The PDK used here is ASAP7 with modified .lib files: the timing, capacitance and power values were changed, while the .lef, .gds and wire RC files are unchanged. All results below are for the modified .lib, and differ from what the original PDK gives.

**config.mk**
```make
export PLATFORM = asap7
export DESIGN_NAME = bist_fault_sequencer_flat
export DESIGN_NICKNAME = d
export VERILOG_FILES = /design/src/rtl/bist_fault_sequencer_if.sv /design/src/rtl/bist_fault_sequencer.sv /design/src/flat_wrapper.sv
export SDC_FILE = /design/constraint.sdc
export NUM_CORES = 1
export LEC_CHECK = 0
export BUFFER_PORTS_ARGS = -buffer_cell BUFx2_ASAP7_75t_R
export CORE_MARGIN = 2
export CORE_UTILIZATION = 53
export CORNER = WC
export CTS_CLUSTER_DIAMETER = 20
export DETAILED_ROUTE_END_ITERATION = 12
export PLACE_DENSITY = 0.78
export SYNTH_ARGS = -nofsm -noshare
export SYNTH_HDL_FRONTEND = slang
export SYNTH_SLANG_ARGS = --single-unit
export WC_NLDM_LIB_FILES = /design/modified/asap7sc7p5t_AO_RVT_SS_nldm_211120.lib /design/modified/asap7sc7p5t_INVBUF_RVT_SS_nldm_220122.lib /design/modified/asap7sc7p5t_OA_RVT_SS_nldm_211120.lib /design/modified/asap7sc7p5t_SIMPLE_RVT_SS_nldm_211120.lib /design/modified/asap7sc7p5t_SEQ_RVT_SS_nldm_220123.lib
```
**constraint.sdc**
```tcl
# times in ps, capacitances in fF
create_clock -name clk -period 430 [get_ports clk]
set_clock_uncertainty 10 [all_clocks]
set_input_delay 64.5 -clock clk [delete_from_list [all_inputs] [get_ports clk]]
set_output_delay 64.5 -clock clk [all_outputs]
set_load 10 [all_outputs]
```
**src/rtl/bist_fault_sequencer_if.sv**
```systemverilog
// rtl/bist_fault_sequencer_if.sv - signal bundle between the fault sequencer and its test controller / ALU wrapper
// master is the sequencer side; slave is the controller/ALU side.
interface bist_fault_sequencer_if #(
    parameter int NSITES = 12
);
    localparam int CW = $clog2(2*NSITES+1);

    logic                  start;
    logic                  ut_e;
    logic                  ut_reset;
    logic                  ut_enable;
    logic [NSITES-1:0]     check;
    logic                  value;
    logic                  busy;
    logic                  done;
    logic                  golden_fail;
    logic [2*NSITES-1:0]   detected;
    logic [CW-1:0]         det_count;

    modport master (
        input  start, ut_e,
        output ut_reset, ut_enable, check, value, busy, done, golden_fail, detected, det_count
    );

    modport slave (
        output start, ut_e,
        input  ut_reset, ut_enable, check, value, busy, done, golden_fail, detected, det_count
    );
endinterface

```
**src/rtl/bist_fault_sequencer.sv**
```systemverilog
// rtl/bist_fault_sequencer.sv - stuck-at fault-injection campaign sequencer for the BIST-wrapped ALU
// One golden pass, then one RST+RUN slot per (site, stuck value); all outputs registered.
module bist_fault_sequencer #(
    parameter int NSITES = 12,
    parameter int PCYC   = 8
) (
    input  logic                            clk,
    input  logic                            reset,
    bist_fault_sequencer_if.master          bus
);
    localparam int NF = 2*NSITES;
    localparam int KW = $clog2(NF);
    localparam int CW = $clog2(NF+1);

    typedef enum logic [2:0] {
        S_IDLE, S_G_RST, S_G_RUN, S_F_RST, S_F_RUN, S_DONE
    } state_t;

    state_t            state_q, state_d;
    logic [KW-1:0]     k_q, k_d;
    logic [7:0]        cnt_q, cnt_d;
    logic              err_q, err_d;
    logic [NF-1:0]     detected_q, detected_d;
    logic [CW-1:0]     det_count_q, det_count_d;
    logic              golden_fail_q, golden_fail_d;
    logic              done_q, done_d;
    logic              busy_q, busy_d;
    logic              ut_reset_q, ut_reset_d;
    logic              ut_enable_q, ut_enable_d;
    logic [NSITES-1:0] check_q, check_d;
    logic              value_q, value_d;

    logic              run_hit;
    logic              last_cyc;
    logic              in_fault;

    always_ff @(posedge clk) begin
        if (reset) begin
            state_q       <= S_IDLE;
            k_q           <= '0;
            cnt_q         <= '0;
            err_q         <= 1'b0;
            detected_q    <= '0;
            det_count_q   <= '0;
            golden_fail_q <= 1'b0;
            done_q        <= 1'b0;
            busy_q        <= 1'b0;
            ut_reset_q    <= 1'b0;
            ut_enable_q   <= 1'b0;
            check_q       <= '0;
            value_q       <= 1'b0;
        end else begin
            state_q       <= state_d;
            k_q           <= k_d;
            cnt_q         <= cnt_d;
            err_q         <= err_d;
            detected_q    <= detected_d;
            det_count_q   <= det_count_d;
            golden_fail_q <= golden_fail_d;
            done_q        <= done_d;
            busy_q        <= busy_d;
            ut_reset_q    <= ut_reset_d;
            ut_enable_q   <= ut_enable_d;
            check_q       <= check_d;
            value_q       <= value_d;
        end
    end

    always_comb begin
        state_d       = state_q;
        k_d           = k_q;
        cnt_d         = cnt_q;
        err_d         = err_q;
        detected_d    = detected_q;
        det_count_d   = det_count_q;
        golden_fail_d = golden_fail_q;
        done_d        = done_q;
        // err_q holds the OR of earlier RUN samples; this edge's sample is folded in here
        run_hit       = err_q | bus.ut_e;
        last_cyc      = (cnt_q == 8'(PCYC-1));

        case (state_q)
            S_IDLE: begin
                if (bus.start) begin
                    state_d       = S_G_RST;
                    k_d           = '0;
                    detected_d    = '0;
                    det_count_d   = '0;
                    done_d        = 1'b0;
                    golden_fail_d = 1'b0;
                end
            end
            S_G_RST: begin
                state_d = S_G_RUN;
                cnt_d   = '0;
                err_d   = 1'b0;
            end
            S_G_RUN: begin
                err_d = run_hit;
                cnt_d = cnt_q + 8'd1;
                if (last_cyc) begin
                    if (run_hit) begin
                        golden_fail_d = 1'b1;
                        state_d       = S_DONE;
                    end else begin
                        k_d     = '0;
                        state_d = S_F_RST;
                    end
                end
            end
            S_F_RST: begin
                state_d = S_F_RUN;
                cnt_d   = '0;
                err_d   = 1'b0;
            end
            S_F_RUN: begin
                err_d = run_hit;
                cnt_d = cnt_q + 8'd1;
                if (last_cyc) begin
                    if (run_hit && !detected_q[k_q]) begin
                        detected_d[k_q] = 1'b1;
                        det_count_d     = det_count_q + CW'(1);
                    end
                    if (k_q == KW'(NF-1)) begin
                        state_d = S_DONE;
                    end else begin
                        k_d     = k_q + KW'(1);
                        state_d = S_F_RST;
                    end
                end
            end
            S_DONE: begin
                state_d = S_IDLE;
            end
            default: begin
                state_d = S_IDLE;
            end
        endcase

        if (state_d == S_DONE) begin
            done_d = 1'b1;
        end

        // Outputs are registered from the next state so they line up with the state they describe
        in_fault    = (state_d == S_F_RST) || (state_d == S_F_RUN);
        ut_reset_d  = (state_d == S_G_RST) || (state_d == S_F_RST);
        ut_enable_d = (state_d == S_G_RUN) || (state_d == S_F_RUN);
        busy_d      = (state_d == S_G_RST) || (state_d == S_G_RUN) || in_fault;
        check_d     = in_fault ? (NSITES'(1) << (k_d >> 1)) : '0;
        value_d     = in_fault & k_d[0];
    end

    assign bus.ut_reset    = ut_reset_q;
    assign bus.ut_enable   = ut_enable_q;
    assign bus.check       = check_q;
    assign bus.value       = value_q;
    assign bus.busy        = busy_q;
    assign bus.done        = done_q;
    assign bus.golden_fail = golden_fail_q;
    assign bus.detected    = detected_q;
    assign bus.det_count   = det_count_q;
endmodule

```
**src/flat_wrapper.sv**
```systemverilog
// flat-port wrapper written by rule: the top's interface ports become plain ports
module bist_fault_sequencer_flat 
#(
    parameter int NSITES = 12,
    parameter int PCYC   = 8
)
  (clk, reset, bus_start, bus_ut_e, bus_ut_reset, bus_ut_enable, bus_check, bus_value, bus_busy, bus_done, bus_golden_fail, bus_detected, bus_det_count);
  bist_fault_sequencer_if #(.NSITES(NSITES)) bus_i ();
  input  logic clk;
  input  logic reset;
  input wire logic [$bits(bus_i.start)-1:0] bus_start;
  input wire logic [$bits(bus_i.ut_e)-1:0] bus_ut_e;
  output wire logic [$bits(bus_i.ut_reset)-1:0] bus_ut_reset;
  output wire logic [$bits(bus_i.ut_enable)-1:0] bus_ut_enable;
  output wire logic [$bits(bus_i.check)-1:0] bus_check;
  output wire logic [$bits(bus_i.value)-1:0] bus_value;
  output wire logic [$bits(bus_i.busy)-1:0] bus_busy;
  output wire logic [$bits(bus_i.done)-1:0] bus_done;
  output wire logic [$bits(bus_i.golden_fail)-1:0] bus_golden_fail;
  output wire logic [$bits(bus_i.detected)-1:0] bus_detected;
  output wire logic [$bits(bus_i.det_count)-1:0] bus_det_count;
  assign bus_i.start = bus_start;
  assign bus_i.ut_e = bus_ut_e;
  assign bus_ut_reset = bus_i.ut_reset;
  assign bus_ut_enable = bus_i.ut_enable;
  assign bus_check = bus_i.check;
  assign bus_value = bus_i.value;
  assign bus_busy = bus_i.busy;
  assign bus_done = bus_i.done;
  assign bus_golden_fail = bus_i.golden_fail;
  assign bus_detected = bus_i.detected;
  assign bus_det_count = bus_i.det_count;
  bist_fault_sequencer #(.NSITES(NSITES), .PCYC(PCYC)) u_core (.clk(clk), .reset(reset), .bus(bus_i));
endmodule
```
**asap7_excerpts/config.mk**
```make
# From asap7/config.mk (excerpt)
# A value set with ?= is a default, which the design's own settings replace.
export DONT_USE_CELLS          = *x1p*_ASAP7* *xp*_ASAP7*
export DONT_USE_CELLS          += SDF* ICG*
export PLACE_DENSITY ?= 0.60
export MIN_ROUTING_LAYER       ?= M2
export MIN_CLK_ROUTING_LAYER   ?= M4
export MAX_ROUTING_LAYER       ?= M7
```
**asap7_excerpts/tech.lef**
```lef
# From asap7/lef/asap7_tech_1x_201209.lef (excerpt)
LAYER M1
  TYPE ROUTING ;
  DIRECTION VERTICAL ;
  PITCH 0.036 ;
  WIDTH 0.018 ;
END M1
LAYER M2
  TYPE ROUTING ;
  DIRECTION HORIZONTAL ;
  WIDTH 0.018 ;
  PITCH 0.045 0.036 ;
END M2
LAYER M3
  TYPE ROUTING ;
  DIRECTION VERTICAL ;
  PITCH 0.036 ;
  WIDTH 0.018 ;
END M3
LAYER M4
  TYPE ROUTING ;
  DIRECTION HORIZONTAL ;
  PITCH 0.048 ;
  WIDTH 0.024 ;
END M4
LAYER M5
  TYPE ROUTING ;
  DIRECTION VERTICAL ;
  PITCH 0.048 ;
  WIDTH 0.024 ;
END M5
LAYER M6
  TYPE ROUTING ;
  DIRECTION HORIZONTAL ;
  PITCH 0.064 ;
  WIDTH 0.032 ;
END M6
LAYER M7
  TYPE ROUTING ;
  DIRECTION VERTICAL ;
  PITCH 0.064 ;
  WIDTH 0.032 ;
  TYPE ROUTING ;
  DIRECTION VERTICAL ;
END M7
# From asap7/lef/asap7sc7p5t_28_R_1x_220121a.lef (excerpt)
SITE asap7sc7p5t
  CLASS CORE ;
  SIZE 0.054 BY 0.270 ;
END asap7sc7p5t
```
**asap7_excerpts/setRC.tcl**
```tcl
# From asap7/setRC.tcl (excerpt)
# kohm/um and fF/um, for estimates until the routed wires are extracted.
set_layer_rc -layer M2 -resistance 4.62311E-02 -capacitance 1.84542E-01
set_layer_rc -layer M3 -resistance 3.63251E-02 -capacitance 1.53955E-01
set_layer_rc -layer M4 -resistance 2.03083E-02 -capacitance 1.89434E-01
set_layer_rc -layer M5 -resistance 1.93005E-02 -capacitance 1.71593E-01
set_layer_rc -layer M6 -resistance 1.18619E-02 -capacitance 1.76146E-01
set_layer_rc -layer M7 -resistance 1.25311E-02 -capacitance 1.47030E-01
set_wire_rc -signal -resistance 3.23151E-02 -capacitance 1.73323E-01
set_wire_rc -clock -resistance 5.13971E-02 -capacitance 1.44549E-01
```
**asap7_excerpts/modified/cells.lib**
```liberty
/* modified .lib: these are not the original PDK's values */
/* An excerpt, not the whole library; the values are the modified ones that the flow read. It holds,
   for a selection of cell families, the type with the most instances after synthesis of run 1. Some
   cells of the worst setup path after layout of run 1 are included. Some of that path's arcs have
   their delay table, with only the index points near the path's slews and loads. Where several
   tables fit an arc's edges, the slowest sets its delay; tables that set no delay on this path are
   left out. Further tables are examples, with their first few index points only. All files have the
   units and conditions of the first. Everything else is left out. */
/* /design/modified/asap7sc7p5t_AO_RVT_SS_nldm_211120.lib (modified) */
library (asap7sc7p5t_AO_RVT_SS_nldm_211120) {
  delay_model : table_lookup;
  capacitive_load_unit (1,ff);
  leakage_power_unit : "1pW";
  time_unit : "1ps";
  voltage_unit : "1V";
  nom_voltage : 0.63;
  lu_table_template (delay_template_7x7_x1) {
    variable_1 : input_net_transition;
    variable_2 : total_output_net_capacitance;
  }
  cell (AO21x1_ASAP7_75t_R) {
    area : 0.08748;
    leakage_power () {
      value : 1372.19;
    }
    pin (Y) {
      direction : output;
      function : "(A1 * A2) + (B)";
      max_capacitance : 46.08;
      timing () {
        related_pin : "A1";
        timing_sense : positive_unate;
        timing_type : combinational;
        cell_rise (delay_template_7x7_x1) {
          index_1 ("5, 10");
          index_2 ("0.72, 1.44, 2.88");
          values ( \
            "22.0774, 26.7753, 35.4307", \
            "23.2071, 27.9078, 36.562" \
          );
        }
      }
    }
    pin (A1) {
      direction : input;
      capacitance : 0.643132;
    }
    pin (A2) {
      direction : input;
      capacitance : 0.660315;
    }
    pin (B) {
      direction : input;
      capacitance : 0.661426;
    }
  }
}
/* /design/modified/asap7sc7p5t_INVBUF_RVT_SS_nldm_220122.lib (modified) */
library (asap7sc7p5t_INVBUF_RVT_SS_nldm_211120) {
  lu_table_template (delay_template_7x7_x1) {
    variable_1 : input_net_transition;
    variable_2 : total_output_net_capacitance;
  }
  power_lut_template (power_template_7x7_x1) {
    variable_1 : input_transition_time;
    variable_2 : total_output_net_capacitance;
  }
  cell (BUFx2_ASAP7_75t_R) {
    area : 0.0729;
    leakage_power () {
      value : 2357.38;
    }
    pin (Y) {
      direction : output;
      function : "A";
      max_capacitance : 92.16;
      timing () {
        related_pin : "A";
        timing_sense : positive_unate;
        timing_type : combinational;
        cell_fall (delay_template_7x7_x1) {
          index_1 ("40, 80");
          index_2 ("2.88, 5.76, 11.52");
          values ( \
            "28.1267, 33.084, 42.1255", \
            "35.3121, 40.4602, 49.6461" \
          );
        }
      }
    }
    pin (A) {
      direction : input;
      capacitance : 0.552085;
    }
  }
  cell (INVx1_ASAP7_75t_R) {
    area : 0.04374;
    leakage_power () {
      value : 1258.74;
    }
    pin (Y) {
      direction : output;
      function : "!A";
      max_capacitance : 46.08;
      timing () {
        related_pin : "A";
        timing_sense : negative_unate;
        timing_type : combinational;
        cell_rise (delay_template_7x7_x1) {
          index_1 ("5, 10, 20");
          index_2 ("0.72, 1.44");
          values ( \
            "11.029, 16.2319", \
            "12.9931, 18.2319", \
            "16.8831, 22.232" \
          );
        }
      }
      internal_power () {
        related_pin : "A";
        rise_power (power_template_7x7_x1) {
          index_1 ("5, 10, 20");
          index_2 ("0.72, 1.44, 2.88");
          values ( \
            "0.131353, 0.133381, 0.134823", \
            "0.127599, 0.130489, 0.132188", \
            "0.123296, 0.125294, 0.127424" \
          );
        }
      }
    }
    pin (A) {
      direction : input;
      capacitance : 0.515102;
    }
  }
}
/* /design/modified/asap7sc7p5t_OA_RVT_SS_nldm_211120.lib (modified) */
library (asap7sc7p5t_OA_RVT_SS_nldm_211120) {
  lu_table_template (delay_template_7x7_x1) {
    variable_1 : input_net_transition;
    variable_2 : total_output_net_capacitance;
  }
  cell (OA211x2_ASAP7_75t_R) {
    area : 0.11664;
    pin (Y) {
      direction : output;
      function : "(A1 * B * C) + (A2 * B * C)";
      max_capacitance : 92.16;
      timing () {
        related_pin : "B";
        timing_sense : positive_unate;
        timing_type : combinational;
        when : "(A1 * A2 * C)";
        cell_fall (delay_template_7x7_x1) {
          index_1 ("10, 20");
          index_2 ("1.44, 2.88");
          values ( \
            "58.7184, 65.4417", \
            "62.1772, 68.8977" \
          );
        }
      }
    }
    pin (A1) {
      direction : input;
      capacitance : 0.470619;
    }
    pin (A2) {
      direction : input;
      capacitance : 0.500659;
    }
    pin (B) {
      direction : input;
      capacitance : 0.37954;
    }
    pin (C) {
      direction : input;
      capacitance : 0.390162;
    }
  }
  cell (OA21x2_ASAP7_75t_R) {
    area : 0.10206;
    leakage_power () {
      value : 3868.3;
    }
    pin (Y) {
      direction : output;
      function : "(A1 * B) + (A2 * B)";
      max_capacitance : 92.16;
    }
    pin (A1) {
      direction : input;
      capacitance : 0.533525;
    }
    pin (A2) {
      direction : input;
      capacitance : 0.564641;
    }
    pin (B) {
      direction : input;
      capacitance : 0.552872;
    }
  }
}
/* /design/modified/asap7sc7p5t_SIMPLE_RVT_SS_nldm_211120.lib (modified) */
library (asap7sc7p5t_SIMPLE_RVT_SS_nldm_211120) {
  lu_table_template (delay_template_7x7_x1) {
    variable_1 : input_net_transition;
    variable_2 : total_output_net_capacitance;
  }
  power_lut_template (power_template_7x7_x1) {
    variable_1 : input_transition_time;
    variable_2 : total_output_net_capacitance;
  }
  cell (AND2x2_ASAP7_75t_R) {
    area : 0.08748;
    leakage_power () {
      value : 2100.37;
    }
    pin (Y) {
      direction : output;
      function : "(A * B)";
      max_capacitance : 92.16;
      internal_power () {
        related_pin : "B";
        rise_power (power_template_7x7_x1) {
          index_1 ("5, 10, 20");
          index_2 ("1.44, 2.88, 5.76");
          values ( \
            "0.165229, 0.172429, 0.178822", \
            "0.163208, 0.169931, 0.1765", \
            "0.158983, 0.165209, 0.171411" \
          );
        }
      }
    }
    pin (A) {
      direction : input;
      capacitance : 0.411696;
    }
    pin (B) {
      direction : input;
      capacitance : 0.451157;
    }
  }
  cell (AND4x1_ASAP7_75t_R) {
    area : 0.10206;
    pin (Y) {
      direction : output;
      function : "(A * B * C * D)";
      max_capacitance : 46.08;
      timing () {
        related_pin : "B";
        timing_sense : positive_unate;
        timing_type : combinational;
        cell_fall (delay_template_7x7_x1) {
          index_1 ("5, 10, 20, 40");
          index_2 ("0.72, 1.44, 2.88");
          values ( \
            "21.6034, 25.6293, 32.9361", \
            "23.4197, 27.4384, 34.7669", \
            "27.0695, 31.1112, 38.4477", \
            "33.3366, 37.4677, 44.839" \
          );
        }
      }
    }
    pin (A) {
      direction : input;
      capacitance : 0.508816;
    }
    pin (B) {
      direction : input;
      capacitance : 0.470066;
    }
    pin (C) {
      direction : input;
      capacitance : 0.466724;
    }
    pin (D) {
      direction : input;
      capacitance : 0.484363;
    }
  }
  cell (NAND2x1_ASAP7_75t_R) {
    area : 0.08748;
    leakage_power () {
      value : 877.114;
    }
    pin (Y) {
      direction : output;
      function : "(!A) + (!B)";
      max_capacitance : 46.08;
      timing () {
        related_pin : "B";
        timing_sense : negative_unate;
        timing_type : combinational;
        cell_fall (delay_template_7x7_x1) {
          index_1 ("40, 80");
          index_2 ("0.72, 1.44");
          values ( \
            "18.8558, 24.2466", \
            "24.1367, 31.5317" \
          );
        }
      }
    }
    pin (A) {
      direction : input;
      capacitance : 1.04514;
    }
    pin (B) {
      direction : input;
      capacitance : 1.04462;
    }
  }
  cell (NOR2x1_ASAP7_75t_R) {
    area : 0.08748;
    leakage_power () {
      value : 1460.73;
    }
    pin (Y) {
      direction : output;
      function : "(!A * !B)";
      max_capacitance : 46.08;
      timing () {
        related_pin : "A";
        timing_sense : negative_unate;
        timing_type : combinational;
        cell_rise (delay_template_7x7_x1) {
          index_1 ("5, 10");
          index_2 ("0.72, 1.44, 2.88");
          values ( \
            "9.34295, 12.4585, 18.6216", \
            "10.4365, 13.5751, 19.7636" \
          );
        }
      }
    }
    pin (A) {
      direction : input;
      capacitance : 0.968411;
    }
    pin (B) {
      direction : input;
      capacitance : 0.984324;
    }
  }
  cell (OR3x1_ASAP7_75t_R) {
    area : 0.08748;
    leakage_power () {
      value : 2006.91;
    }
    pin (Y) {
      direction : output;
      function : "(A) + (B) + (C)";
      max_capacitance : 46.08;
    }
    pin (A) {
      direction : input;
      capacitance : 0.598605;
    }
    pin (B) {
      direction : input;
      capacitance : 0.556884;
    }
    pin (C) {
      direction : input;
      capacitance : 0.557452;
    }
  }
  cell (OR5x1_ASAP7_75t_R) {
    area : 0.11664;
    pin (Y) {
      direction : output;
      function : "(A) + (B) + (C) + (D) + (E)";
      max_capacitance : 46.08;
      timing () {
        related_pin : "E";
        timing_sense : positive_unate;
        timing_type : combinational;
        cell_fall (delay_template_7x7_x1) {
          index_1 ("10, 20, 40, 80");
          index_2 ("0.72, 1.44, 2.88, 5.76");
          values ( \
            "51.6974, 56.805, 64.8683, 77.8615", \
            "53.0736, 58.1722, 66.219, 79.2302", \
            "55.2936, 60.3895, 68.4577, 81.4529", \
            "59.0203, 64.0969, 72.1318, 85.1515" \
          );
        }
      }
    }
    pin (A) {
      direction : input;
      capacitance : 0.526533;
    }
    pin (B) {
      direction : input;
      capacitance : 0.473866;
    }
    pin (C) {
      direction : input;
      capacitance : 0.472181;
    }
    pin (D) {
      direction : input;
      capacitance : 0.473577;
    }
    pin (E) {
      direction : input;
      capacitance : 0.51412;
    }
  }
  cell (XNOR2x2_ASAP7_75t_R) {
    area : 0.16038;
    leakage_power () {
      value : 3575.16;
    }
    pin (Y) {
      direction : output;
      function : "(A * B) + (!A * !B)";
      max_capacitance : 92.16;
      timing () {
        related_pin : "A";
        timing_sense : positive_unate;
        timing_type : combinational;
        when : "B";
        cell_rise (delay_template_7x7_x1) {
          index_1 ("5, 10, 20");
          index_2 ("1.44, 2.88, 5.76");
          values ( \
            "19.6578, 23.2857, 29.554", \
            "20.4736, 24.1027, 30.3717", \
            "22.0815, 25.704, 31.9749" \
          );
        }
      }
    }
    pin (A) {
      direction : input;
      capacitance : 0.775884;
    }
    pin (B) {
      direction : input;
      capacitance : 0.73856;
    }
  }
}
/* /design/modified/asap7sc7p5t_SEQ_RVT_SS_nldm_220123.lib (modified) */
library (asap7sc7p5t_SEQ_RVT_SS_nldm_220123) {
  lu_table_template (delay_template_7x7) {
    variable_1 : input_net_transition;
    variable_2 : total_output_net_capacitance;
  }
  power_lut_template (passive_power_template_7x1) {
    variable_1 : input_transition_time;
  }
  cell (DFFHQNx1_ASAP7_75t_R) {
    area : 0.2916;
    leakage_power () {
      value : 5289.04;
    }
    pin (QN) {
      direction : output;
      function : "IQN";
      max_capacitance : 46.08;
      timing () {
        related_pin : "CLK";
        timing_sense : non_unate;
        timing_type : rising_edge;
        cell_rise (delay_template_7x7) {
          index_1 ("20, 40");
          index_2 ("0.72, 1.44, 2.88");
          values ( \
            "50.5789, 55.768, 64.2771", \
            "55.2021, 60.3908, 68.8996" \
          );
        }
      }
    }
    pin (CLK) {
      direction : input;
      capacitance : 0.486835;
      internal_power () {
        when : "(!D * !QN)";
        fall_power (passive_power_template_7x1) {
          index_1 ("5, 10, 20");
          values ( \
            "0.455815, 0.453691, 0.449553" \
          );
        }
      }
    }
    pin (D) {
      direction : input;
      capacitance : 0.571951;
    }
    ff (IQN,IQNN) {
      clocked_on : "CLK";
      next_state : "!D";
    }
  }
}
```
The following results are with the modified .lib, not the original.
* Word-level counts from Yosys, hierarchy flattened
Cells that the tools add are included.
** Word-level totals
- Output and inout port bits :: 47
- Register bits :: 64
** Operators by class
- Bitwise logic cells :: 4
- Multiplexer cells :: 32
- $lt $le $gt $ge :: 2
- Shifts and indexed selects :: 1
- Add/subtract/negate cells :: 3
- Reductions and logical operators :: 20
- Equal/unequal tests :: 16
** Operator list (count)
- 2-to-1 mux 24 bit :: 3
- case mux 24 bit (2 select lines) :: 1
- 2-to-1 mux 5 bit :: 8
- OR 24 bit :: 1
- case mux 8 bit (2 select lines) :: 1
- 2-to-1 mux 3 bit :: 5
- case mux 3 bit (5 select lines) :: 1
- case mux 5 bit (3 select lines) :: 1
- == test 3 x 2 -> 1 bit (second input constant) :: 4
- left shift 1 x 4 -> 12 bit (first input constant) :: 1
- adder 5 x 1 -> 5 bit (second input constant) :: 2
- case mux 5 bit (2 select lines) :: 1
- nonzero test 2 bit :: 5
- == test 3 bit (second input constant) :: 3
- adder 8 x 1 -> 8 bit (second input constant) :: 1
- == test 8 x 3 -> 1 bit (second input constant) :: 1
- != test 2 x 1 -> 1 bit (second input constant) :: 4
- AND reduction 4 bit :: 2
- 2-to-1 mux 1 bit :: 7
- == test 3 x 1 -> 1 bit (second input constant) :: 2
- < comparator 5 x 6 -> 1 bit (second input constant) :: 1
- OR reduction 2 bit :: 3
- binary-select mux 1 bit (select 5 bit) :: 1
- demux 1 bit (select 5 bit) :: 1
- 12 further kinds :: 18

* Longest topological paths before layout
Gate-level depths: netlist of run 1.
- Word-level depth :: 8
- Mapped depth :: 10
- Mapped depth without buffers :: 6

* Worst setup path after synthesis of run 1
No wires, ideal clock.
- Path kind :: register -> register
- Start :: register u_core.cnt_q[5]
- End :: register u_core.check_q[4] (netlist: u_core.bus.check[4])
- Required time :: 399.6 ps
- Slack :: -1.4 ps
- Arrival time :: 401.0 ps
- Clock period less this slack :: 431.4 ps
- Path buffers :: 1
- Cell stages (with the launch flop) :: 8
- Cell sequence :: DFFHQNx1 > AND5x2 > AND2x4 > AO221x1 > BUFx5 > AO21x2 > AND4x1 > AND4x2
** On the way
- Word-level cells in the longest chain between the ends :: 7
** Ends and longest elaborated chain
- start, declared :: RTL line bist_fault_sequencer.sv:21 : logic [7:0] cnt_q, cnt_d;
- start signal, assigned :: RTL line bist_fault_sequencer.sv:55 : cnt_q <= cnt_d;
- == test 8 x 3 -> 1 bit * :: RTL line bist_fault_sequencer.sv:80 : last_cyc = (cnt_q == 8'(PCYC-1));
- 2-to-1 mux 3 bit (on tied branches) :: RTL line bist_fault_sequencer.sv:119, bist_fault_sequencer.sv:101
- case mux 3 bit (5 select lines) :: RTL line bist_fault_sequencer.sv:82 : case (state_q)
- == test 3 x 2 -> 1 bit / == test 3 bit (equally long branches) :: RTL line bist_fault_sequencer.sv:145 : in_fault = (state_d == S_F_RST) || (state_d == S_F_RUN);
- logical OR 1 bit :: RTL line bist_fault_sequencer.sv:145
- inverter 1 bit (no source line)
- OR reduction 2 bit (no source line)
- end signal, assigned :: RTL line bist_fault_sequencer.sv:64 : check_q <= check_d;
- end, declared :: RTL line bist_fault_sequencer.sv:30 : logic [NSITES-1:0] check_q, check_d;
Mark *: on every way between the ends. The rest lies on a longest branch, timed or not.
A chain may end at the register's enable or synchronous reset.

* Worst setup path after layout of run 1
- Start :: register u_core.k_q[1]
- End :: register u_core.det_count_q[4] (netlist: u_core.bus.det_count[4])
** On the way
- Word-level cells in the longest chain between the ends :: 6
** Ends and longest elaborated chain
- start, declared :: RTL line bist_fault_sequencer.sv:20 : logic [KW-1:0] k_q, k_d;
- start signal, assigned :: RTL line bist_fault_sequencer.sv:54 : k_q <= k_d;
- binary-select mux 1 bit (select 5 bit) :: RTL line bist_fault_sequencer.sv:120 : if (run_hit && !detected_q[k_q]) begin
- 2-to-1 mux 1 bit (implied by the code) :: RTL line bist_fault_sequencer.sv:120
- logical NOT 1 bit :: RTL line bist_fault_sequencer.sv:120
- logical AND 1 bit :: RTL line bist_fault_sequencer.sv:120
- != test 2 x 1 -> 1 bit (no source line)
- AND reduction 4 bit (no source line)
- end signal, assigned :: RTL line bist_fault_sequencer.sv:58 : det_count_q <= det_count_d;
- end, declared :: RTL line bist_fault_sequencer.sv:24 : logic [CW-1:0] det_count_q, det_count_d;
Every way passes these cells. The select of a mux whose other input is x is not followed.

* Cells and area after synthesis of run 1, for the excerpt's cell types
** Instances and area
- INVx1 :: count 70, total area 3.062 um^2
- DFFHQNx1 :: count 64, total area 18.662 um^2
- AND2x2 :: count 33, total area 2.887 um^2
- AO21x1 :: count 23, total area 2.012 um^2
- BUFx2 :: count 22, total area 1.604 um^2
- NAND2x1 :: count 19, total area 1.662 um^2
- OA21x2 :: count 16, total area 1.633 um^2
- NOR2x1 :: count 16, total area 1.400 um^2
- OA211x2 :: count 13, total area 1.516 um^2
- OR3x1 :: count 9, total area 0.787 um^2
- AND4x1 :: count 8, total area 0.816 um^2
- OR5x1 :: count 5, total area 0.583 um^2
- XNOR2x2 :: count 4, total area 0.642 um^2
- other types (24) :: count 107, total area 12.597 um^2
- total :: count 409, total area 49.864 um^2

* Cell delays on the worst setup path of the routed design of run 1
Loads are pin plus wire capacitance. Wire resistance can move a delay away from a plain table lookup.
** Launch
- Path kind :: register -> register
- Launch clock arrival :: 60.5 ps
** Arcs
- DFFHQNx1 :: pins CLK->QN, edges rise->rise, input wire delay 0.0 ps, slew at the input 38.0 ps, fanout 1, load capacitance 1.24 fF, cell delay 58.5 ps, output arrival 119.0 ps
- BUFx10 :: pins A->Y, edges rise->rise, input wire delay 0.0 ps, slew at the input 24.2 ps, fanout 36, load capacitance 31.18 fF, cell delay 28.7 ps, output arrival 147.7 ps
- NAND2x1 :: pins B->Y, edges rise->fall, input wire delay 11.3 ps, slew at the input 50.8 ps, fanout 1, load capacitance 0.46 fF, cell delay 18.2 ps, output arrival 177.2 ps
- OA211x2 :: pins B->Y, edges fall->fall, input wire delay 0.0 ps, slew at the input 19.7 ps, fanout 1, load capacitance 0.81 fF, cell delay 59.1 ps, output arrival 236.3 ps
- OA21x2 :: pins A2->Y, edges fall->fall, input wire delay 0.1 ps, slew at the input 22.6 ps, fanout 2, load capacitance 2.26 fF, cell delay 47.5 ps, output arrival 283.9 ps
- OR5x1 :: pins E->Y, edges fall->fall, input wire delay 0.2 ps, slew at the input 24.0 ps, fanout 4, load capacitance 3.75 fF, cell delay 70.4 ps, output arrival 354.5 ps
- BUFx2 :: pins A->Y, edges fall->fall, input wire delay 0.5 ps, slew at the input 42.9 ps, fanout 5, load capacitance 4.53 fF, cell delay 31.4 ps, output arrival 386.4 ps
- OR5x1 :: pins E->Y, edges fall->fall, input wire delay 0.2 ps, slew at the input 19.7 ps, fanout 1, load capacitance 0.59 fF, cell delay 52.1 ps, output arrival 438.7 ps
- AND4x1 :: pins B->Y, edges fall->fall, input wire delay 0.0 ps, slew at the input 17.4 ps, fanout 1, load capacitance 0.61 fF, cell delay 25.5 ps, output arrival 464.2 ps
** At the end point
- Arrival time :: 464.3 ps
- Required time :: 477.1 ps
- Slack :: 12.8 ps

The following results are with the modified .lib, not the original.
==> results of run 1 <==
## flip-flops by register name (all words and copies together) (netlist names), 3 cells and up
| name | flops |
|---|---|
| u_core.bus.det_count | 5 |
| u_core.k_q | 5 |
| u_core.bus.check | 12 |
| u_core.bus.detected | 24 |
| u_core.state_q | 3 |
| u_core.cnt_q | 8 |
## power breakdown
group	switching (µW)	internal (µW)
clock network	59.4	33.0
registers	0.832	142
logic	15.4	8.25
## final cells by class
type | count | area share
well taps | 70 | 0.0358
inverters | 71 | 0.0548
clock inverters | 7 | 0.0118
clock buffers | 9 | 0.0115
multi-input cells | 248 | 0.458
flip-flops and latches | 64 | 0.328
repair buffers | 76 | 0.100
## layer usage
layer	share of wire	wire length [µm]
M2	0.39	396
M3	0.48	486
M4	0.093	94
M5	0.030	30
M6	0	0
M7	0	0
## per-stage QoR
step | util | total power (µW) | cell area [µm²] | cells
after global placement | 0.612 | 173 | 55.6 | 529
after global routing | 0.627 | 265 | 56.9 | 545
after CTS | 0.627 | 260 | 56.9 | 545
after detailed placement | 0.612 | 173 | 55.6 | 529
final | 0.627 | 260 | 56.9 | 545
after floorplan | - | 170 | 49.9 | 409
## worst max path at each step
stage                            startpoint                       to  slack, ps  depth (start not counted)
floorplan           u_core.bus.detected[15]  u_core.bus.detected[22]          3                          7
global placement                   bus_ut_e      u_core.bus.check[6]         20                          7
detailed placement                 bus_ut_e      u_core.bus.check[4]         15                          7
CTS                         u_core.cnt_q[6]      u_core.bus.check[6]         15                          6
global route                u_core.cnt_q[3]      u_core.bus.check[6]        0.3                          6
finish                        u_core.k_q[1]  u_core.bus.det_count[4]         13                          8
## synth_stat cells (all sizes together)
| master | number | area, µm² |
|---|---|---|
| OR2 | 7 | 0.612 |
| AND2 | 34 | 3.03 |
| NOR3 | 3 | 0.481 |
| NOR2 | 16 | 1.40 |
| AO221 | 2 | 0.292 |
| NAND3 | 1 | 0.160 |
| AOI22 | 2 | 0.292 |
| XNOR2 | 4 | 0.642 |
| AOI21 | 6 | 0.700 |
| AO32 | 1 | 0.117 |
| XOR2 | 2 | 0.321 |
| AND4 | 14 | 1.52 |
| AO22 | 14 | 1.85 |
| INV | 71 | 3.12 |
| NAND2 | 19 | 1.66 |
| BUF | 26 | 1.98 |
| OAI21 | 8 | 0.933 |
| OR5 | 5 | 0.583 |
| AO31 | 3 | 0.700 |
| AO211 | 2 | 0.467 |
| AOI211 | 1 | 0.175 |
| AND5 | 7 | 0.991 |
| AO21 | 24 | 2.11 |
| DFFHQN | 64 | 18.7 |
| OA211 | 13 | 1.52 |
| OR3 | 9 | 0.787 |
| OA21 | 16 | 1.63 |
| OR4 | 4 | 0.408 |
| AND3 | 31 | 2.71 |
## critical path, stage by stage, from the launching register on
cell	delay [ps]
DFFHQNx1	58
BUFx10	29
NAND2x1	18
OA211x2	59
OA21x2	47
OR5x1	70
BUFx2	31
OR5x1	52
AND4x1	26
## logic make-up (layout without fill, tap and decap cells)
group | count (synthesis) | after routing
simple gates | 150 | 150
buf+inv | 97 | 163
compound gates | 92 | 92
flops | 64 | 64
xor+xnor | 6 | 6
==> summary.md, run 1 <==
| Metric | Value |
|---|---|
| Max_cap viols | 0 |
| Fillers | 515 |
| Global-route wire length before repair | 1660 µm |
| Vias per cell | 6.89 |
| XOR/XNOR Fraction of Synth Area | 0.0193 |
| Worst-margin pin slew | 107 ps |
| R2R depth | 8 |
| Largest net degree at the start of global routing | 37 |
| Crit Path Category | reg -> reg |
| Worst EP required | 477 ps |
| Commonest non-fill, non-tap cells in the layout | 82 x BUFx2, 70 x INVx1, 64 x DFFHQNx1 |
| Hold buffer count at CTS | 0 |
| Area of the core | 90.8 µm² |
| Setup violators final | 0 |
| CTS tree | built |
| Detail Route Antenna Nets | 0 |
| # diodes | 0 |
| VDD IR-drop max | 1.62 mV |
| Cell variety after synth | 37 |
| Final min period | 417 ps |
| Post-DP HPWL | 765 µm |
| Routed len/inst | 1.85 µm |
| Fmax | 2400 MHz |
| Pre-CTS setup slack | 14.9 ps |
| Die H | 13.7 µm |
| Compound-Gate Fraction of Synth Area | 0.216 |
| Post-route clock period utilization | 0.970 |
| Data arrival, critical path | 464 ps |
| Die Wd | 13.7 µm |
| Clk pin slew, worst setup/hold paths | 38 ps |
| Fraction of final layout cells sized beyond drive strength 1 | 0.385 |
| Synth Instances | 409 |
| Placer congestion estimate | 0.593 |
| CTS root buf | BUFx2 |
| Post-cts resize count | 0 |
| RSZ-0062 raised after global routing | no |
| Clk buf depth | 2 |
| Leakage | 1.07 µW |
| R2R Setup Slk | 13 ps |
| Footprint of the multi-input gates | 26.1 µm² |
| Hold WC Path Type | in -> reg |
| Drt pass-1 iters | 4 |
| Num CTS Buffers | 9 |
| Worst Hold Path Cells | 2 |
| Die Footprint | 188 µm² |
| Initial DRC count | 90 |
| Outcome | complete, no violations |
| Mapped cell area | 49.9 µm² |
| Synthesis-stage register bit count | 64 |
| Hold_sp | reset |
| Sum Neg Setup Slack | 0 ps |
| I/O pin count | 51 |
| Cell Pwr Density | 4560 nW/µm² |
| Grt peak-use layer | M2 |
| Row count | 35 |
| Number of global-route vias before repair | 3490 |
| DRC | 0 |
| Main combinational cell family by area after synthesis | simple AND/OR/NAND/NOR gates |
| Fin. Hold Viols | 0 |
| Overflow after GRT | 0 |
| Adder-Cell Fraction of Synth Area | 0 |
| Port bufs | 50 |
| Hold Slack | 28.9 ps |
| Headroom to the max-slew limit | 0.666 |
| Synth Warn # | 1 |
| Pins Over Slew Limit | 0 |
| Syn Nets | 413 |
| Critical R2R Capture | u_core.bus.det_count[4] |
| Htree depth | 3 |
| Gr usage total | 0.0654 |
| Mean Syn Cell Area | 0.122 µm² |
| M4 Use GR | 0.0185 |
| Post-synthesis sequential area ratio | 0.374 |
| Post-synthesis simple-gate area fraction | 0.288 |
| Setup WS post-layout | 12.8 ps |
| FF+latch area | 18.7 µm² |
| Initial core utilization | 0.549 |
| Post-CTS setup buffers | 0 |
| M3 global-route usage | 0.130 |
| Vias | 3756 |
| Number of nets in the layout | 474 |
| M2 Use GR | 0.147 |
| RR Startpoint | u_core.k_q[1] |
| Most common cell after layout, fill and taps aside | BUFx2 |
| CP Max Fanout | 36 |
| Min-Delay Endpoint | u_core.state_q[0] |
| P&R area growth vs syn | 14.2% |
| Startpoint types | flip-flop |
| Critical Path Sink Type | flip-flop |
| Clock Sinks | 64 |
| Worst skew pair latency | 61 ps |
| Final wirelength | 1010 µm |
(Power assumes the default switching activity.)
==> inputs of run 2 (changes only) <==
CORE_UTILIZATION = 63   (was 53)
MAX_ROUTING_LAYER = M5   (was not set)
PLACE_DENSITY = 0.86   (was 0.78)
clock period = 500 ps   (was 430 ps; I/O delays follow)
The following results are with the modified .lib, not the original.
==> run 2 against run 1 <==
Net effect:
- non-clock buffer count decreased by 16
- die area down 11%
- critical path depth unchanged
- global-route usage rose by 2.8 points
- cell count down 4.0%
- first-iteration DRC count increased by 110%
- clock power decreased by 21%
- sequential share of layout area up 0.91 points
- fmax shrank 8.1%
- critical endpoint is now u_core.bus.detected[3]
- largest cell class unchanged
- largest power group unchanged
==> summary.md, run 2 (synthesized netlist as in run 1, its figures left out) <==
| Metric | Value |
|---|---|
| Sum Neg Setup Slack | 0 ps (unchanged) |
| Initial core utilization | 0.656 (was 0.549) |
| Cell Pwr Density | 3900 nW/µm² (was 4560 nW/µm²) |
| Worst-path cell chain | BUFx6f > NAND2x1 > OA211x2 > OA21x2 > OR5x1 > OAI21x1 > BUFx2 > AO21x1 (was BUFx10 > NAND2x1 > OA211x2 > OA21x2 > OR5x1 > BUFx2 > OR5x1 > AND4x1) |
| Post-route clock period utilization | 0.908 (was 0.970) |
| Vias per cell | 7.12 (was 6.89) |
| CTS tree | built (unchanged) |
| P&R area growth vs syn | 11.1% (was 14.2%) |
| Final wirelength | 990 µm (was 1010 µm) |
| Outcome | complete, no violations (unchanged) |
| Die Wd | 12.9 µm (was 13.7 µm) |
| Fillers | 414 (was 515) |
| Setup violators final | 0 (unchanged) |
| Post-cts resize count | 0 (unchanged) |
| Worst Path Buf+Inv | 2 (unchanged) |
| Critical Path Max Stage Delay | 86 ps (was 70 ps) |
| CP Max Fanout | 33 (was 36) |
| CTS root buf | BUFx2 (unchanged) |
| Num CTS Buffers | 9 (unchanged) |
| Max_cap viols | 0 (unchanged) |
| Worst EP required | 533 ps (was 477 ps) |
| Commonest non-fill, non-tap cells in the layout | 71 x INVx1, 68 x BUFx2, 64 x DFFHQNx1 (was 82 x BUFx2, 70 x INVx1, 64 x DFFHQNx1) |
| I/O pin count | 51 (unchanged) |
| Drt pass-1 iters | 4 (unchanged) |
| Die H | 12.9 µm (was 13.7 µm) |
| Die Footprint | 166 µm² (was 188 µm²) |
| CP max stage cell | OR5x1 (unchanged) |
| Leakage | 1.03 µW (was 1.07 µW) |
| Post-CTS setup buffers | 0 (unchanged) |
| Gr usage total | 0.0935 (was 0.0654) |
| Clk buf depth | 2 (unchanged) |
| Startpoint types | flip-flop (unchanged) |
| Initial DRC count | 187 (was 90) |
| Fmax | 2200 MHz (was 2400 MHz) |
| DRC | 0 (unchanged) |
| Port bufs | 50 (unchanged) |
| Fin. Hold Viols | 0 (unchanged) |
| Largest register FFs | 24 (unchanged) |
| Worst skew pair latency | 60 ps (was 61 ps) |
| Clk pin slew, worst setup/hold paths | 34 ps (was 38 ps) |
| Htree depth | 3 (unchanged) |
| Largest net degree at the start of global routing | 36 (was 37) |
| Row count | 32 (was 35) |
| Delay-heaviest family, CP | compound AO/OA/AOI/OAI gates (was simple AND/OR/NAND/NOR gates) |
| Overflow after GRT | 0 (unchanged) |
| Number of nets in the layout | 458 (was 474) |
| Hold buffer count at CTS | 0 (unchanged) |
| Vias | 3723 (was 3756) |
| RSZ-0062 raised after global routing | no (unchanged) |
| Most common cell after layout, fill and taps aside | INVx1 (was BUFx2) |
| Worst-margin pin slew | 109 ps (was 107 ps) |
| Setup WS post-layout | 46.2 ps (was 12.8 ps) |
| Pins Over Slew Limit | 0 (unchanged) |
| Number of global-route vias before repair | 3427 (was 3490) |
| Clock Sinks | 64 (unchanged) |
| # diodes | 0 (unchanged) |
| Fraction of final layout cells sized beyond drive strength 1 | 0.362 (was 0.385) |
| VDD IR-drop max | 1.25 mV (was 1.62 mV) |
| Placer congestion estimate | 0.679 (was 0.593) |
| Crit Path Category | reg -> reg (unchanged) |
| Hold WC Path Type | in -> reg (unchanged) |
| Data arrival, critical path | 487 ps (was 464 ps) |
| Detail Route Antenna Nets | 0 (unchanged) |
| Pre-CTS setup slack | 55.8 ps (was 14.9 ps) |
| Area of the core | 76.0 µm² (was 90.8 µm²) |
| Final min period | 454 ps (was 417 ps) |
| Critical Path Sink Type | flip-flop (unchanged) |
| Headroom to the max-slew limit | 0.659 (was 0.666) |
| Global-route wire length before repair | 1580 µm (was 1660 µm) |
| Post-DP HPWL | 760 µm (was 765 µm) |
| Routed len/inst | 1.89 µm (was 1.85 µm) |
[run 2: area by class of cell]
type | instances | area (µm²) | area share
multi-input combinational | 248 | 26.1 | 0.471
sequential | 64 | 18.7 | 0.337
timing repair buffer | 60 | 4.45 | 0.0803
inverter | 71 | 3.12 | 0.0563
tap | 64 | 1.87 | 0.0337
clock buffer | 9 | 0.656 | 0.0118
clock inverter | 7 | 0.554 | 0.0100
[run 2: power breakdown]
part           internal (µW)  switching (µW)  leakage [µW]  total, µW
Clock                   26.2            46.5        0.0257       72.7
Sequential               122            1.37         0.272        124
Combinational           6.54            12.5         0.732       19.8
Total                    155            60.4          1.03        216
[run 2: per-stage QoR]
| stage | total power (µW) | cell area (µm²) | utilization | hold WS [ps] | instances |
|---|---|---|---|---|---|
| floorplan | 146 | 49.9 | - | 63.8 | 409 |
| global placement | 148 | 54.2 | 0.713 | 67.7 | 507 |
| detailed placement | 148 | 54.2 | 0.713 | 67.0 | 507 |
| CTS | 217 | 55.4 | 0.729 | 39.3 | 523 |
| global route | 221 | 55.4 | 0.729 | 38.7 | 523 |
| finish | 216 | 55.4 | 0.729 | 41.3 | 523 |
[run 2: worst paths after layout]
path | from | endpoint | slack [ps] | cells past startpoint
hold / removal | reset | u_core.bus.golden_fail | 41 | 2
setup reg to reg | u_core.k_q[1] | u_core.bus.detected[3] | 46 | 8
hold reg to reg | u_core.bus.golden_fail | u_core.bus.golden_fail | 68 | 3
setup / recovery | u_core.k_q[1] | u_core.bus.detected[3] | 46 | 8
[run 2: per-layer routing]
metal,share of wire,global-route usage,wire length [µm],up-vias
M7,0,-,0,-
M6,0,-,0,0
M5,0.045,0.0257,45,0
M4,0.11,0.0237,110,46
M3,0.49,0.146,490,232
M2,0.35,0.154,343,1973
M1,-,-,-,1472
==> inputs of run 3 (changes only) <==
BUFFER_PORTS_ARGS = not set   (was -buffer_cell BUFx2_ASAP7_75t_R)
CORE_ASPECT_RATIO = 0.75   (was not set)
CORE_UTILIZATION = 68   (was 63)
DONT_BUFFER_PORTS = 1   (was not set)
The following results are with the modified .lib, not the original.
==> run 3 against run 2 <==
Net effect:
- die area shrank 4.7%
- non-clock buffer count decreased by 32
- global-route usage increased by 0.43 points
- critical path type unchanged
- largest cell class unchanged
- largest power group unchanged
==> summary.md, run 3 (synthesized netlist as in run 1, its figures left out) <==
| Metric | Value |
|---|---|
| Initial core utilization | 0.723 (was 0.656) |
| Sum Neg Setup Slack | 0 ps (unchanged) |
| Startpoint types | flip-flop (unchanged) |
| Post-cts resize count | 0 (unchanged) |
| Overflow after GRT | 0 (unchanged) |
| Largest register FFs | 24 (unchanged) |
| VDD IR-drop max | 2.20 mV (was 1.25 mV) |
| Design area | 52.8 µm² (was 55.4 µm²) |
| Critical Path Sink Type | flip-flop (unchanged) |
| Vias per cell | 7.67 (was 7.12) |
| Fillers | 356 (was 414) |
| Fin. Hold Viols | 0 (unchanged) |
| Row count | 26 (was 32) |
| P&R area growth vs syn | 5.91% (was 11.1%) |
| Die Footprint | 159 µm² (was 166 µm²) |
| Final min period | 447 ps (was 454 ps) |
| Leakage | 0.948 µW (was 1.03 µW) |
| DRC | 0 (unchanged) |
| Number of global-route vias before repair | 3205 (was 3427) |
| Post-route clock period utilization | 0.893 (was 0.908) |
| Vias | 3675 (was 3723) |
| Area of the core | 69.0 µm² (was 76.0 µm²) |
| Crit Path Category | reg -> reg (unchanged) |
| Clock Sinks | 64 (unchanged) |
| Clk pin slew, worst setup/hold paths | 37 ps (was 34 ps) |
| Fraction of final layout cells sized beyond drive strength 1 | 0.316 (was 0.362) |
| Drt pass-1 iters | 5 (was 4) |
| Worst skew pair latency | 62 ps (was 60 ps) |
| Worst EP required | 535 ps (was 533 ps) |
| RSZ-0062 raised after global routing | no (unchanged) |
| Routed len/inst | 2.06 µm (was 1.89 µm) |
| Placed Area | 51.3 µm² (was 54.2 µm²) |
| Num CTS Buffers | 9 (unchanged) |
| Worst-margin pin slew | 200 ps (was 109 ps) |
| Max_cap viols | 0 (unchanged) |
| Clk buf depth | 2 (unchanged) |
| Headroom to the max-slew limit | 0.375 (was 0.659) |
| Hold WC Path Type | in -> reg (unchanged) |
| Data arrival, critical path | 482 ps (was 487 ps) |
| Setup violators final | 0 (unchanged) |
| Fmax | 2240 MHz (was 2200 MHz) |
| I/O pin count | 51 (unchanged) |
| Final wirelength | 989 µm (was 990 µm) |
| Pins Over Slew Limit | 0 (unchanged) |
| Largest net degree at the start of global routing | 37 (was 36) |
| Cell Pwr Density | 4170 nW/µm² (was 3900 nW/µm²) |
| Hold Slack | 18.2 ps (was 41.3 ps) |
| Initial DRC count | 90 (was 187) |
| Gr usage total | 0.0978 (was 0.0935) |
| Commonest non-fill, non-tap cells in the layout | 70 x INVx1, 64 x DFFHQNx1, 36 x BUFx2 (was 71 x INVx1, 68 x BUFx2, 64 x DFFHQNx1) |
| CTS root buf | BUFx2 (unchanged) |
| Global-route wire length before repair | 1570 µm (was 1580 µm) |
| Port bufs | 0 (was 50) |
| CP Max Fanout | 10 (was 33) |
| Number of nets in the layout | 426 (was 458) |
| Detail Route Antenna Nets | 0 (unchanged) |
| CTS tree | built (unchanged) |
| Post-DP HPWL | 735 µm (was 760 µm) |
| Die H | 11.4 µm (was 12.9 µm) |
| Die Wd | 13.9 µm (was 12.9 µm) |
| Placer congestion estimate | 0.645 (was 0.679) |
| Htree depth | 3 (unchanged) |
| Outcome | complete, no violations (unchanged) |
| Most common cell after layout, fill and taps aside | INVx1 (unchanged) |
| # diodes | 0 (unchanged) |
[run 3: what timing repair did]
action | in CTS | in global routing
hold endpoints to repair | 4 | 0
setup buffers | 0 | 0
hold buffers | 2 | 0
[run 3: final cells by class]
| type | instances | area, µm² | area share |
|---|---|---|---|
| multi-input combinational | 248 | 26.1 | 0.494 |
| sequential | 64 | 18.7 | 0.353 |
| inverter | 71 | 3.12 | 0.0591 |
| timing repair buffer | 28 | 2.08 | 0.0395 |
| tap | 52 | 1.52 | 0.0287 |
| clock inverter | 7 | 0.671 | 0.0127 |
| clock buffer | 9 | 0.656 | 0.0124 |
[run 3: metrics by stage]
step	setup slack (ps)	std cells	power, µW	util
detailed placement	61.2	461	146	0.744
global route	38.8	479	225	0.765
global placement	65.2	461	146	0.744
floorplan	68.6	409	146	-
finish	53.4	479	220	0.765
CTS	57.7	479	220	0.765
[run 3: critical path, cell delays in order, from the launching register on]
cell and delay [ps]:
DFFHQNx1 80, INVx2 44, OA211x2 74, OA21x2 47, OR5x1 60, OAI21x1 71
AO21x1 41
[run 3: metal layers]
metal	vias to the layer above	GRT usage	wire, µm
M7	-	-	0
M6	0	-	0
M5	0	0.0198	33
M4	52	0.0387	155
M3	300	0.130	432
M2	1915	0.181	368
M1	1408	-	-
[run 3: power by group]
part	switching [µW]	internal [µW]	leakage, µW
registers	1.34	122	0.272
clock network	50.1	28.4	0.0307
logic	12.2	5.58	0.646
[run 3: final timing paths]
check                          start                 endpoint  slack [ps]  cells past startpoint
min                            reset  u_core.bus.det_count[3]          18                      2
max                    u_core.k_q[0]  u_core.bus.detected[13]          53                      6
min reg2reg  u_core.bus.det_count[3]  u_core.bus.det_count[3]          69                      2
max reg2reg            u_core.k_q[0]  u_core.bus.detected[13]          53                      6
